$ cat config.mk
export PLATFORM = ihp-sg13g2
export DESIGN_NAME = cpu_run_ctrl
export DESIGN_NICKNAME = d
export VERILOG_FILES = /design/src/rtl/cpu_run_ctrl.sv
export SDC_FILE = /design/constraint.sdc
export NUM_CORES = 1
export LEC_CHECK = 0
export BUFFER_PORTS_ARGS = -buffer_cell sg13g2_buf_2
export CAP_MARGIN = 0
export CORE_MARGIN = 20
export CORE_UTILIZATION = 25
export DETAILED_ROUTE_END_ITERATION = 7
export GPL_TIMING_DRIVEN = 0
export SYNTH_ARGS = -nofsm -noshare
export SYNTH_HDL_FRONTEND = slang
export SYNTH_SLANG_ARGS = --single-unit
$ cat constraint.sdc
create_clock -name clk -period 1.69 [get_ports clk]
set_clock_uncertainty 0.15 [all_clocks]
set_input_delay 0.338 -clock clk [delete_from_list [all_inputs] [get_ports clk]]
set_output_delay 0.338 -clock clk [all_outputs]
set_load 0.1 [all_outputs]
$ cat src/rtl/cpu_run_ctrl.sv
// Run/step controller for the picoMIPS core: one clk domain, one-cycle cpu_en,
// prescaled free-run, debounced single-step and sticky halt, with an enable counter.
module cpu_run_ctrl #(
  parameter int unsigned DIV        = 5000000,
  parameter int unsigned DEB_CYCLES = 500000,
  parameter int unsigned CNT_W      = 16
) (
  input  logic             clk,
  input  logic             rst_n,
  input  logic             run,
  input  logic             step_btn,
  input  logic             halt_req,
  input  logic             clr_halt,
  output logic             cpu_en,
  output logic [1:0]       state,
  output logic [CNT_W-1:0] en_count
);

  localparam int unsigned PW = (DIV > 1) ? $clog2(DIV) : 1;
  localparam int unsigned DW = (DEB_CYCLES > 1) ? $clog2(DEB_CYCLES) : 1;
  localparam logic [PW-1:0] PRE_MAX = PW'(DIV - 1);
  localparam logic [DW-1:0] DEB_MAX = DW'(DEB_CYCLES - 1);

  typedef enum logic [1:0] {
    IDLE   = 2'b00,
    RUN    = 2'b01,
    STEP   = 2'b10,
    HALTED = 2'b11
  } state_t;

  state_t        st;
  logic [PW-1:0] pre;
  logic          sync1, sync2;
  logic          deb_lvl;
  logic [DW-1:0] deb_cnt;
  logic          step_pulse;

  // Step button: 2-FF synchronizer, level debounce, rising-edge pulse.
  always_ff @(posedge clk or negedge rst_n) begin
    if (!rst_n) begin
      sync1      <= 1'b0;
      sync2      <= 1'b0;
      deb_lvl    <= 1'b0;
      deb_cnt    <= '0;
      step_pulse <= 1'b0;
    end else begin
      sync1      <= step_btn;
      sync2      <= sync1;
      step_pulse <= 1'b0;
      if (sync2 == deb_lvl) begin
        deb_cnt <= '0;
      end else if (deb_cnt == DEB_MAX) begin
        deb_lvl    <= sync2;
        deb_cnt    <= '0;
        step_pulse <= sync2;
      end else begin
        deb_cnt <= deb_cnt + DW'(1);
      end
    end
  end

  // Prescaler is only non-zero while staying in RUN, so every entry starts from 0.
  always_ff @(posedge clk or negedge rst_n) begin
    if (!rst_n) begin
      st  <= IDLE;
      pre <= '0;
    end else begin
      case (st)
        IDLE: begin
          pre <= '0;
          if (run)             st <= RUN;
          else if (step_pulse) st <= STEP;
        end
        RUN: begin
          if (halt_req) begin
            st  <= HALTED;
            pre <= '0;
          end else if (!run) begin
            st  <= IDLE;
            pre <= '0;
          end else begin
            pre <= (pre == PRE_MAX) ? '0 : pre + PW'(1);
          end
        end
        STEP: begin
          pre <= '0;
          if (halt_req) st <= HALTED;
          else if (run) st <= RUN;
          else          st <= IDLE;
        end
        HALTED: begin
          pre <= '0;
          if (clr_halt) st <= IDLE;
        end
        default: begin
          st  <= IDLE;
          pre <= '0;
        end
      endcase
    end
  end

  always_comb begin
    cpu_en = ((st == RUN) && (pre == PRE_MAX)) || (st == STEP);
    state  = st;
  end

  always_ff @(posedge clk or negedge rst_n) begin
    if (!rst_n) begin
      en_count <= '0;
    end else if (cpu_en && (en_count != '1)) begin
      en_count <= en_count + CNT_W'(1);
    end
  end

endmodule

==> After elaboration in Yosys (flattened, before gate mapping) <==
Index checks and enable logic that the tools add are counted.
{ "totals": {"reg_bits": 64, "in_bits": 6, "output_inout_bits": 19, "wordCells": 45} }
{ "classes": {"n_addsub": 3, "eq_ne": 10, "n_mux": 16, "bitwise_logic": 1, "reduce_logical": 7} }
{ "op_table": {"columns": ["operator", "n"], "rows": [
  ["23-bit two-way mux", 3],
  ["23-bit case mux with 2 select lines", 1],
  ["19-bit two-way mux", 2],
  ["23-bit by 1-bit adder with 23-bit output, second input constant", 1],
  ["23-bit == test, second input constant", 1],
  ["19-bit by 1-bit adder with 19-bit output, second input constant", 1],
  ["19-bit == test, second input constant", 1],
  ["16-bit by 1-bit adder with 16-bit output, second input constant", 1],
  ["16-bit inequality test, second input constant", 1],
  ["2-bit two-way mux", 6],
  ["2-bit case mux with 4 select lines", 1],
  ["3-bit inequality test, second input constant", 2],
  ["2-bit == test, second input constant", 2],
  ["1-bit two-way mux", 3],
  ["3-bit AND reduction", 1],
  ["3-bit OR reduction", 1],
  ["2-bit by 1-bit == test with 1-bit output, second input constant", 1],
  ["1-bit logical AND", 2],
  ["2-bit zero test", 1],
  ["2-bit inequality test, second input constant", 1],
  ["2-bit AND reduction", 1],
  ["1-bit == test", 1],
  ["1-bit logical OR", 1],
  ["1-bit inverter", 1]
]} }

==> Longest topological paths before layout <==
Gate-level depths: netlist of run 1.
{ "depth": {"ltp_word": 5, "mapped_depth": 7, "mapped_depth_nobuf": 5} }

==> Worst setup path after synthesis of run 1 <==
No wires, ideal clock.
{ "synth_timing": {"kind": "register to output", "from": "reg st[1] (netlist: state[1])", "to": "out cpu_en", "t_arrival_ns": 1.524, "required_time_ns": 1.202, "slack_ns": -0.322, "stages_incl_launch_ff": 7, "path_buffers": 2, "cell_sequence": "dfrbpq_1 buf_4 nand2b_1 nor4_1 nand4_1 buf_4 nand2_1"} }
{ "synth_between": {"elab_chain_cells": 3, "elab_cells_between_ends": 4, "cone_classes": "eq/ne: 2; reduce/logical: 2"} }
{ "synth_lines": {"columns": ["element", "line", "source"], "rows": [
  ["from (decl)", "31", "state_t st;"],
  ["from (signal assigned)", "65", "st <= IDLE;"],
  ["from (signal assigned)", "71", "if (run) st <= RUN;"],
  ["from (signal assigned)", "72", "else if (step_pulse) st <= STEP;"],
  ["2-bit by 1-bit == test with 1-bit output", "104", "cpu_en = ((st == RUN) && (pre == PRE_MAX)) || (st == STEP);"],
  ["1-bit logical AND", "104", null],
  ["1-bit logical OR *", "104", null],
  ["to (decl)", "14", "output logic cpu_en,"]
]} }
Every way passes the cells marked *; elsewhere a longest branch is shown, timed or not.

==> Worst setup path after layout of run 1 <==
{ "layout_timing": {"from": "reg pre[0]", "to": "out cpu_en"} }
{ "layout_between": {"elab_chain_cells": 3} }
{ "layout_lines": {"columns": ["element", "line", "source"], "rows": [
  ["from (decl)", "32", "logic [PW-1:0] pre;"],
  ["from (signal assigned)", "82", "pre <= (pre == PRE_MAX) ? '0 : pre + PW'(1);"],
  ["23-bit == test", "104", null],
  ["1-bit logical AND", "104", null],
  ["1-bit logical OR", "104", null]
]} }
Every way passes these cells.

==> results of run 1 <==
-- report_power, final --
part | internal [mW] | switching [mW]
Sequential | 2.18 | 0.0694
Combinational | 0.222 | 0.493
Clock | 1.50 | 0.566
-- worst paths after layout --
check                               endpoint  slack [ns]
worst max-delay path                  cpu_en       -0.13
worst min-delay path                   sync2        0.04
worst max register to register  en_count[13]        0.05
worst min register to register         sync2        0.04
max in group asynchronous             pre[6]        0.55
min in group asynchronous             pre[7]        0.24
-- repair_timing --
action / 4_1_cts / 5_1_grt
resized for setup: 19 / 4
gates cloned: 0 / 0
hold buffers: 1 / 0
endpoints found under the setup margin: 12 / 34
pin swaps: 6 / 9
hold endpoints to repair: 1 / 0
setup buffers: 35 / 14
-- synthesized netlist by cell type (all sizes together) --
library cell	count	area, sq um
mux2	5	90.72
o21ai	14	127.0
nand4	15	163.3
or4	2	29.03
inv	15	81.65
dfrbpq	64	3135
nand2	23	166.9
xor2	23	333.8
a21oi	8	94.35
and2	5	45.36
and4	3	43.55
nor3	14	127.0
a21o	1	12.70
nor2	52	377.4
buf	11	97.98
nor2b	3	27.22
xnor2	23	333.8
a221oi	3	43.55
nand2b	9	81.65
and3	2	25.40
nor4	14	217.7
or3	1	12.70
a22oi	3	32.55
nand3	19	172.4
or2	2	18.14
-- logic make-up (layout without fill, tap and decap cells) --
logic type,Yosys count,after routing
flops,64,64
compound gates,29,29
simple gates,164,164
xor+xnor,46,46
buf+inv,26,129
mux,5,5
-- cell type report --
cell class | instances | share of cell area
clock buffer | 30 | 0.1131
buffer | 8 | 0.008268
sequential | 64 | 0.4227
inverter | 15 | 0.01094
multi-input combinational | 244 | 0.3485
timing repair buffer | 76 | 0.09655
-- sequential cells by signal (all words and copies together) (netlist names) --
name and cells:
sync1 1, pre 23, deb_cnt 19, en_count 16, step_pulse 1, sync2 1
state 2, deb_lvl 1
-- routing by layer --
layer | global-route usage | routed length [um]
Metal2 | 0.1037 | 5949
Metal3 | 0.06095 | 4501
Metal4 | 0 | 220
Metal5 | 0 | 0
-- worst register-to-register path: cells and delay by family (launching register included) --
family | cells | stage delay, ns
mux | 1 | 0.20
buf+inv | 2 | 0.31
simple gates | 3 | 0.46
compound gates | 1 | 0.20
flops | 1 | 0.20
-- cells in the final DEF, fill, tap and decap left out, types with 4 or more instances in the layout --
cell       n
and2_1     5
a21oi_1    4
nand2_1   20
nor4_1     7
nor3_1    14
a21oi_2    4
buf_16    18
dfrbpq_1  54
buf_2     26
xnor2_1   23
nand2b_1   9
o21ai_1   14
nor4_2     7
mux2_1     5
inv_1     15
nand4_1   15
nand3_1   19
xor2_1    23
nor2_1    52
buf_1     65
dfrbpq_2  10
==> qor.csv, run 1 <==
metric;value;unit
Seq cells post-synth;64;
slowest CP cell;dfrbpq_2;
beginning of the worst register-to-register path;pre[0];
Top Ports;25;
layout cell share with drive strength beyond 1;0.1693;
placed insts;377;
worst-path cell chain;and4_1 > and3_2 > nand4_1 > buf_2 > buf_16 > nand2_2 > buf_8;
wire per inst;24.42;um
H-tree levels;4;
Routed Wire Length;10670;um
Finished Layout Cells;437;
CTS max path bufs;2;
hpwl dp;7400;um
num rows;39;
Antenna diodes;0;
Hold Path Class;register to register;
Hold Slack;0.04480;ns
Slew Viols, Final;0;
CP delay by family, top;simple AND/OR/NAND/NOR gates;
Iteration-0 DRC Markers;145;
CTS tree;built;
Tot Pwr;5.035;mW
Core ar.;22570;sq um
worst slack at placement;-0.4804;ns
Buffers on Ports;24;
Die Y;193.5;um
Area growth syn-to-layout;26.64;%
first-pass detailed-route iteration total;4;
crit-path max cell delay;0.20;ns
Worst-Skew Late Latency;0.29;ns
Final setup viols;1;
CP Class;register to output pin;
area of placed instances;6276;sq um
first-pass GRT wire length;16850;um
CP endpoint kind;output pin;
syn_nets;340;
fin area;7461;sq um
Worst path depth;7;
final hold vios;0;
Worst EP arrival;1.33;ns
Util after Layout;0.3305;
filler instances;1453;
post-synthesis xor/xnor area fraction;0.1133;
worst slew pin tran;0.4215;ns
WP buf/inv;3;
die area;37450;sq um
chip width;193.5;um
Compound-Gate Fraction of Synth Area;0.05265;
violated checks;max-fanout violations, negative setup slack;
critical path startpoint;pre[0];
hold depth;0;
multiplexer share of the synthesized area;0.01540;
Final nets;432;
initial antenna violation count;0;
Tapcell Cnt;0;
relative slew slack;0.8319;
pwr dens;674.8;nW/um^2
CTS clock-pin slew for the worst setup and hold paths;0.03;ns
# DRC;0;
Setup crit start kind;register;
max-cap violation count;0;
fmax;0.5509;GHz
pin count of the biggest net entering global routing;17;
gr usage total;0.03997;
Seq/Total Area, Yosys;0.5322;
grt ovf;0;
leakage power;987.1;nW
Hold Crit Start;sync1;
Mapped Cells;334;
Routability Congestion;0.4585;
pins over their fanout limit;1;
period utilization;1.074;
yosys warns;1;
critical-path maximum fanout;4;
required time of the worst setup path;1.20;ns
Vias;2695;
FF-to-FF path depth;7;
Max rail drop VDD;0.006974;V
Syn Area/Cell;17.64;sq um
Reg area;3153;sq um
post-synthesis simple-gate area fraction;0.2559;
RSZ-0062 raised after global routing;true;
worst setup margin;-0.1251;ns
CTS Buf Count;17;
status;finished with violations;
root buf cell;buf_8;
area of the multi-input gates;2600;sq um
fin crit period;1.815;ns
Starting Density;0.2610;
main combinational cell family by area after synthesis;simple AND/OR/NAND/NOR gates;
via/cell ratio;6.167;
setup tns final;-0.1251;ns
Final ANT Viol Nets;0;
distinct cell type count after synthesis;30;
clock sink count;64;
number of global-route vias before repair;2688;
Syn Std Cell Area;5891;sq um
No activity file was read; power rests on OpenSTA's default activity.
==> inputs of run 2 (changes only) <==
--- a/config.mk
+++ b/config.mk
@@ -8,9 +8,10 @@
 export BUFFER_PORTS_ARGS = -buffer_cell sg13g2_buf_2
 export CAP_MARGIN = 0
 export CORE_MARGIN = 20
-export CORE_UTILIZATION = 25
+export CORE_UTILIZATION = 35
 export DETAILED_ROUTE_END_ITERATION = 7
 export GPL_TIMING_DRIVEN = 0
+export PLACE_DENSITY = 0.48
 export SYNTH_ARGS = -nofsm -noshare
 export SYNTH_HDL_FRONTEND = slang
 export SYNTH_SLANG_ARGS = --single-unit
==> run 2 against run 1 <==
- the run still ends with max-fanout violations, negative setup slack unresolved
- routed wire length fell by 6.5%
- hold slack worse by 0.0015 ns
- cell count fell by 3.0%
- highest routed layer unchanged
- register-to-register slack gained 0.02 ns
- first-iteration DRC count down 17%
- clock power decreased by 40%
- via count is 5.2% lower
- worst setup slack lost 0.041 ns
- critical path depth is the same
- sequential share of layout area rose by 2.9 points
- clock-buffer cell count unchanged
==> qor.csv, run 2 (same netlist as run 1, synthesis figures left out) <==
metric;value;unit
CTS Buf Count;17;
first-pass GRT wire length;16080;um
worst setup margin;-0.1664;ns
max FFs per register;23;
Antenna diodes;0;
H-tree levels;4;
worst slew pin tran;0.4281;ns
Worst EP arrival;1.37;ns
Routability Congestion;0.4852;
hold depth;0;
CP endpoint kind;output pin;
num rows;33;
via/cell ratio;6.026;
Routed Wire Length;9981;um
required time of the worst setup path;1.20;ns
clock sink count;64;
CTS clock-pin slew for the worst setup and hold paths;0.03;ns
RSZ-0062 raised after global routing;true;
relative slew slack;0.8293;
fmax;0.5387;GHz
Gate power share;0.162;
pins over their fanout limit;1;
die area;28810;sq um
status;finished with violations;
CTS tree;built;
period utilization;1.098;
CP Class;register to output pin;
gr usage total;0.05014;
commonest non-fill, non-tap cell in the layout;dfrbpq_1;
layout cell share with drive strength beyond 1;0.1698;
Largest Register;pre;
Top Ports;25;
Max rail drop VDD;0.005670;V
R2R Setup Slk;0.07;ns
FF-to-FF path depth;7;
first-pass detailed-route iteration total;4;
pwr dens;598.1;nW/um^2
critical-path maximum fanout;2;
Die Y;169.7;um
Final setup viols;1;
Worst-Skew Late Latency;0.33;ns
Buffers on Ports;24;
worst slack at placement;-0.4114;ns
Slew Viols, Final;0;
Hold Path Class;register to register;
fin crit period;1.856;ns
CTS max path bufs;2;
root buf cell;buf_4;
leakage power;604.5;nW
commonest non-fill, non-tap cells in the layout;54 x dfrbpq_1, 52 x nor2_1, 51 x buf_1, 28 x buf_2;
Core ar.;16110;sq um
Area growth syn-to-layout;18.60;%
Tapcell Cnt;0;
Largest regs;pre (23), deb_cnt (19), en_count (16);
sequential power share;0.539;
Hold Crit Start;sync1;
chip width;169.7;um
grt ovf;0;
P_int;3.175;mW
wire per inst;23.54;um
worst flop-to-flop path endpoint;en_count[13];
Iteration-0 DRC Markers;120;
Final nets;419;
Hold Slack;0.04332;ns
P_sw;1.004;mW
pin count of the biggest net entering global routing;17;
max-cap violation count;0;
initial antenna violation count;0;
Hold EP;sync2;
Vias;2555;
switching share of power;0.2403;
# DRC;0;
Final ANT Viol Nets;0;
Setup crit start kind;register;
violated checks;max-fanout violations, negative setup slack;
number of global-route vias before repair;2569;
Starting Density;0.3658;
hpwl dp;7019;um
clock group share of total power;0.299;
final hold vios;0;
beginning of the worst register-to-register path;pre[6];
==> run 2: cell types whose count changed in the layout (fill, tap and decap cells not counted), sizes merged <==
cell  change
buf      -13
==> run 2: repair_timing <==
action	in CTS	in global routing
hold endpoints to repair	1	0
setup endpoints to repair	10	23
hold buffers	1	0
resized for setup	12	8
setup buffers	7	12
pin swaps	6	7
==> run 2: worst max-delay path by stage <==
stage                   end  slack (ns)  depth (start not counted)         from
2_1_floorplan  en_count[13]       0.003                          5  en_count[2]
3_3_place_gp         cpu_en       -0.23                          6       pre[6]
3_5_place_dp         cpu_en       -0.41                          7       pre[6]
4_1_cts              cpu_en       -0.23                          7       pre[6]
5_1_grt              cpu_en       -0.29                          7       pre[2]
6_report             cpu_en       -0.17                          7       pre[6]
==> run 2: power groups by stage <==
stage                     combinational, mW  clock, mW  sequential, mW
final                                 0.677       1.25            2.25
after global routing                  0.719       1.35            2.26
after CTS                             0.662       1.29            2.25
after detailed placement              0.640          0            2.27
after global placement                0.612          0            2.28
after floorplan                       0.209          0            2.52
==> run 2: cell type report <==
| cell class | instances | area (sq um) |
|---|---|---|
| fillers | 965 | 9119 |
| flip-flops and latches | 64 | 3153 |
| multi-input cells | 244 | 2591 |
| repair buffers | 62 | 606.0 |
| clock buffers | 30 | 486.3 |
| inverters | 15 | 81.65 |
| plain buffers | 9 | 68.95 |
==> run 2: metrics by stage <==
step	area (sq um)	power, mW	std cells	utilization	TNS [ns]
after floorplan	5920	2.732	334	-	0
after global placement	6138	2.888	358	0.3811	-0.2253
after detailed placement	6276	2.906	377	0.3897	-1.629
after CTS	6884	4.197	414	0.4274	-0.2858
after global routing	6987	4.325	424	0.4338	-0.6285
final	6987	4.179	424	0.4338	-0.1664
==> run 2: worst max-delay path: stages (launching register included) <==
cell	delay, ns
dfrbpq_2	0.19
or4_1	0.20
nor4_2	0.15
nand4_1	0.15
buf_4	0.12
buf_16	0.07
nand2_2	0.04
buf_8	0.11
==> run 2: metal layers <==
metal	vias to the layer above	global-route usage	routed length, um
Metal1	1367	-	-
Metal2	1174	0.1220	5208
Metal3	14	0.08298	4702
Metal4	0	0	70
Metal5	-	0	0
==> inputs of run 3 (changes only) <==
--- a/config.mk
+++ b/config.mk
@@ -9,6 +9,8 @@
 export CAP_MARGIN = 0
 export CORE_MARGIN = 20
 export CORE_UTILIZATION = 35
+export CTS_BUF_LIST = sg13g2_buf_16
+export CTS_CLUSTER_DIAMETER = 80
 export DETAILED_ROUTE_END_ITERATION = 7
 export GPL_TIMING_DRIVEN = 0
 export PLACE_DENSITY = 0.48
==> run 3 against run 2 <==
- highest routed layer unchanged
- critical endpoint unchanged
- routed wire length up 1.3%
- largest power group unchanged
- first-iteration DRC count down 5.0%
- largest cell class unchanged
- register-to-register slack worse by 0.03 ns
- the run still ends with max-fanout violations, negative setup slack unresolved
- fmax up 6.6%
==> qor.csv, run 3 (same netlist as run 1, synthesis figures left out) <==
metric;value;unit
first-pass GRT wire length;16110;um
CP delay by family, top;simple AND/OR/NAND/NOR gates;
Routability Congestion;0.4852;
max FFs per register;23;
Metal2 wire length;5278;um
DR WL Metal4;123;um
worst slack at placement;-0.4114;ns
leakage power;589.0;nW
Antenna diodes;0;
first-pass detailed-route iteration total;4;
via/cell ratio;6.059;
Util after Layout;0.4587;
max-cap violation count;0;
CTS Buf Count;17;
Reg area;3153;sq um
period utilization;1.030;
Setup crit start kind;register;
Iteration-0 DRC Markers;114;
Final setup viols;1;
Largest regs;pre (23), deb_cnt (19), en_count (16);
fmax;0.5745;GHz
status;finished with violations;
pin count of the biggest net entering global routing;17;
Vias;2575;
slowest CP cell;or4_1;
area of the multi-input gates;2607;sq um
Finished Layout Cells;425;
Final ANT Viol Nets;0;
violated checks;max-fanout violations, negative setup slack;
Buffers on Ports;24;
commonest non-fill, non-tap cells in the layout;54 x dfrbpq_1, 51 x nor2_1, 39 x buf_1, 28 x inv_1, 27 x buf_2;
relative slew slack;0.8286;
Hold Slack;0.04072;ns
layout cell share with drive strength beyond 1;0.1788;
Worst EP arrival;1.25;ns
CTS tree;built;
Routed Wire Length;10110;um
Max rail drop VDD;0.007245;V
Metal3 WL;4707;um
H-tree levels;4;
die area;28810;sq um
commonest non-fill, non-tap cell in the layout;dfrbpq_1;
number of global-route vias before repair;2564;
worst-path cell chain;or4_1 > nor4_2 > nand4_1 > buf_4 > buf_16 > nand2_2 > buf_8;
Top Ports;25;
gr usage total;0.05021;
wire per inst;23.78;um
initial antenna violation count;0;
# DRC;0;
Tapcell Cnt;0;
required time of the worst setup path;1.20;ns
critical-path maximum fanout;2;
Largest Register;pre;
chip width;169.7;um
CP endpoint kind;output pin;
clock sink count;64;
worst slew pin tran;0.4298;ns
Die Y;169.7;um
Final nets;420;
Hold Path Class;register to register;
num rows;33;
pins over their fanout limit;1;
Area growth syn-to-layout;25.41;%
RSZ-0062 raised after global routing;true;
crit-path max cell delay;0.21;ns
WP buf/inv;3;
grt ovf;0;
final hold vios;0;
worst setup margin;-0.05076;ns
hpwl dp;7019;um
Starting Density;0.3658;
CTS max path bufs;2;
CP Class;register to output pin;
placed insts;377;
pwr dens;674.2;nW/um^2
Slew Viols, Final;0;
Hold Buf Count CTS;0;
fin crit period;1.741;ns
Tot Pwr;4.982;mW
filler instances;947;
root buf cell;buf_16;
CTS clock-pin slew for the worst setup and hold paths;0.02;ns
Core ar.;16110;sq um
Worst-Skew Late Latency;0.21;ns
run 3: cell count changes in the layout (fill, tap and decap cells not counted):
cell / delta
nor2_1: -1
buf_16: +17
buf_1: -12
a21oi_1: -1
a21oi_2: +1
buf_8: -14
dlygate4sd3_1: -1
buf_4: -1
inv_1: +13
nor3_2: +1
nor2_2: +1
nor3_1: -1
buf_2: -1
run 3: timing repair:
action                     CTS  global route
gates cloned                 0             0
setup buffers                7            13
setup endpoints to repair   10            24
resized for setup           12            16
pin swaps                    6            13
run 3: final cells by class:
class / instances / share of cell area
multi-input cells: 244 / 0.3529
repair buffers: 63 / 0.08595
clock inverters: 13 / 0.009578
inverters: 15 / 0.01105
flip-flops and latches: 64 / 0.4268
plain buffers: 9 / 0.009332
clock buffers: 17 / 0.1044
run 3: final timing paths:
| check | end | cells after the start | slack [ns] | from |
|---|---|---|---|---|
| setup / recovery | cpu_en | 7 | -0.05 | pre[15] |
| hold / removal | sync2 | 0 | 0.04 | sync1 |
| setup reg to reg | en_count[2] | 9 | 0.04 | pre[15] |
| hold reg to reg | sync2 | 0 | 0.04 | sync1 |
| max in group asynchronous | pre[18] | 4 | 0.56 | rst_n |
| min in group asynchronous | pre[20] | 2 | 0.33 | rst_n |
run 3: routing by layer:
metal	up-vias	global-route usage	part of all wire
Metal1	1368	-	-
Metal2	1176	0.1203	0.52
Metal3	31	0.08456	0.47
Metal4	0	0	0.012
Metal5	-	0	0
run 3: worst reg2reg max path: cells and delay by family, from the launching register on:
family                    cells  stage delay (ns)
DFF                           1             0.18
AOI/OAI and AO/OA             1             0.17
xor gates and xnor gates      1             0.14
and+or+nand+nor               3             0.51
buffers and inverters         4             0.36
run 3: per-stage QoR:
stage                     TNS (ns)  cell area [sq um]
after global placement     -0.2253               6138
after global routing       -0.6218               7388
after detailed placement    -1.629               6276
after floorplan                  0               5920
final                     -0.05076               7388
after CTS                  -0.1746               7223
run 3: power breakdown:
group / internal [mW] / total (mW) / switching [mW]
Clock: 1.47 / 2.04 / 0.572
Combinational: 0.197 / 0.682 / 0.484
Sequential: 2.19 / 2.26 / 0.0700
Total: 3.85 / 4.98 / 1.13
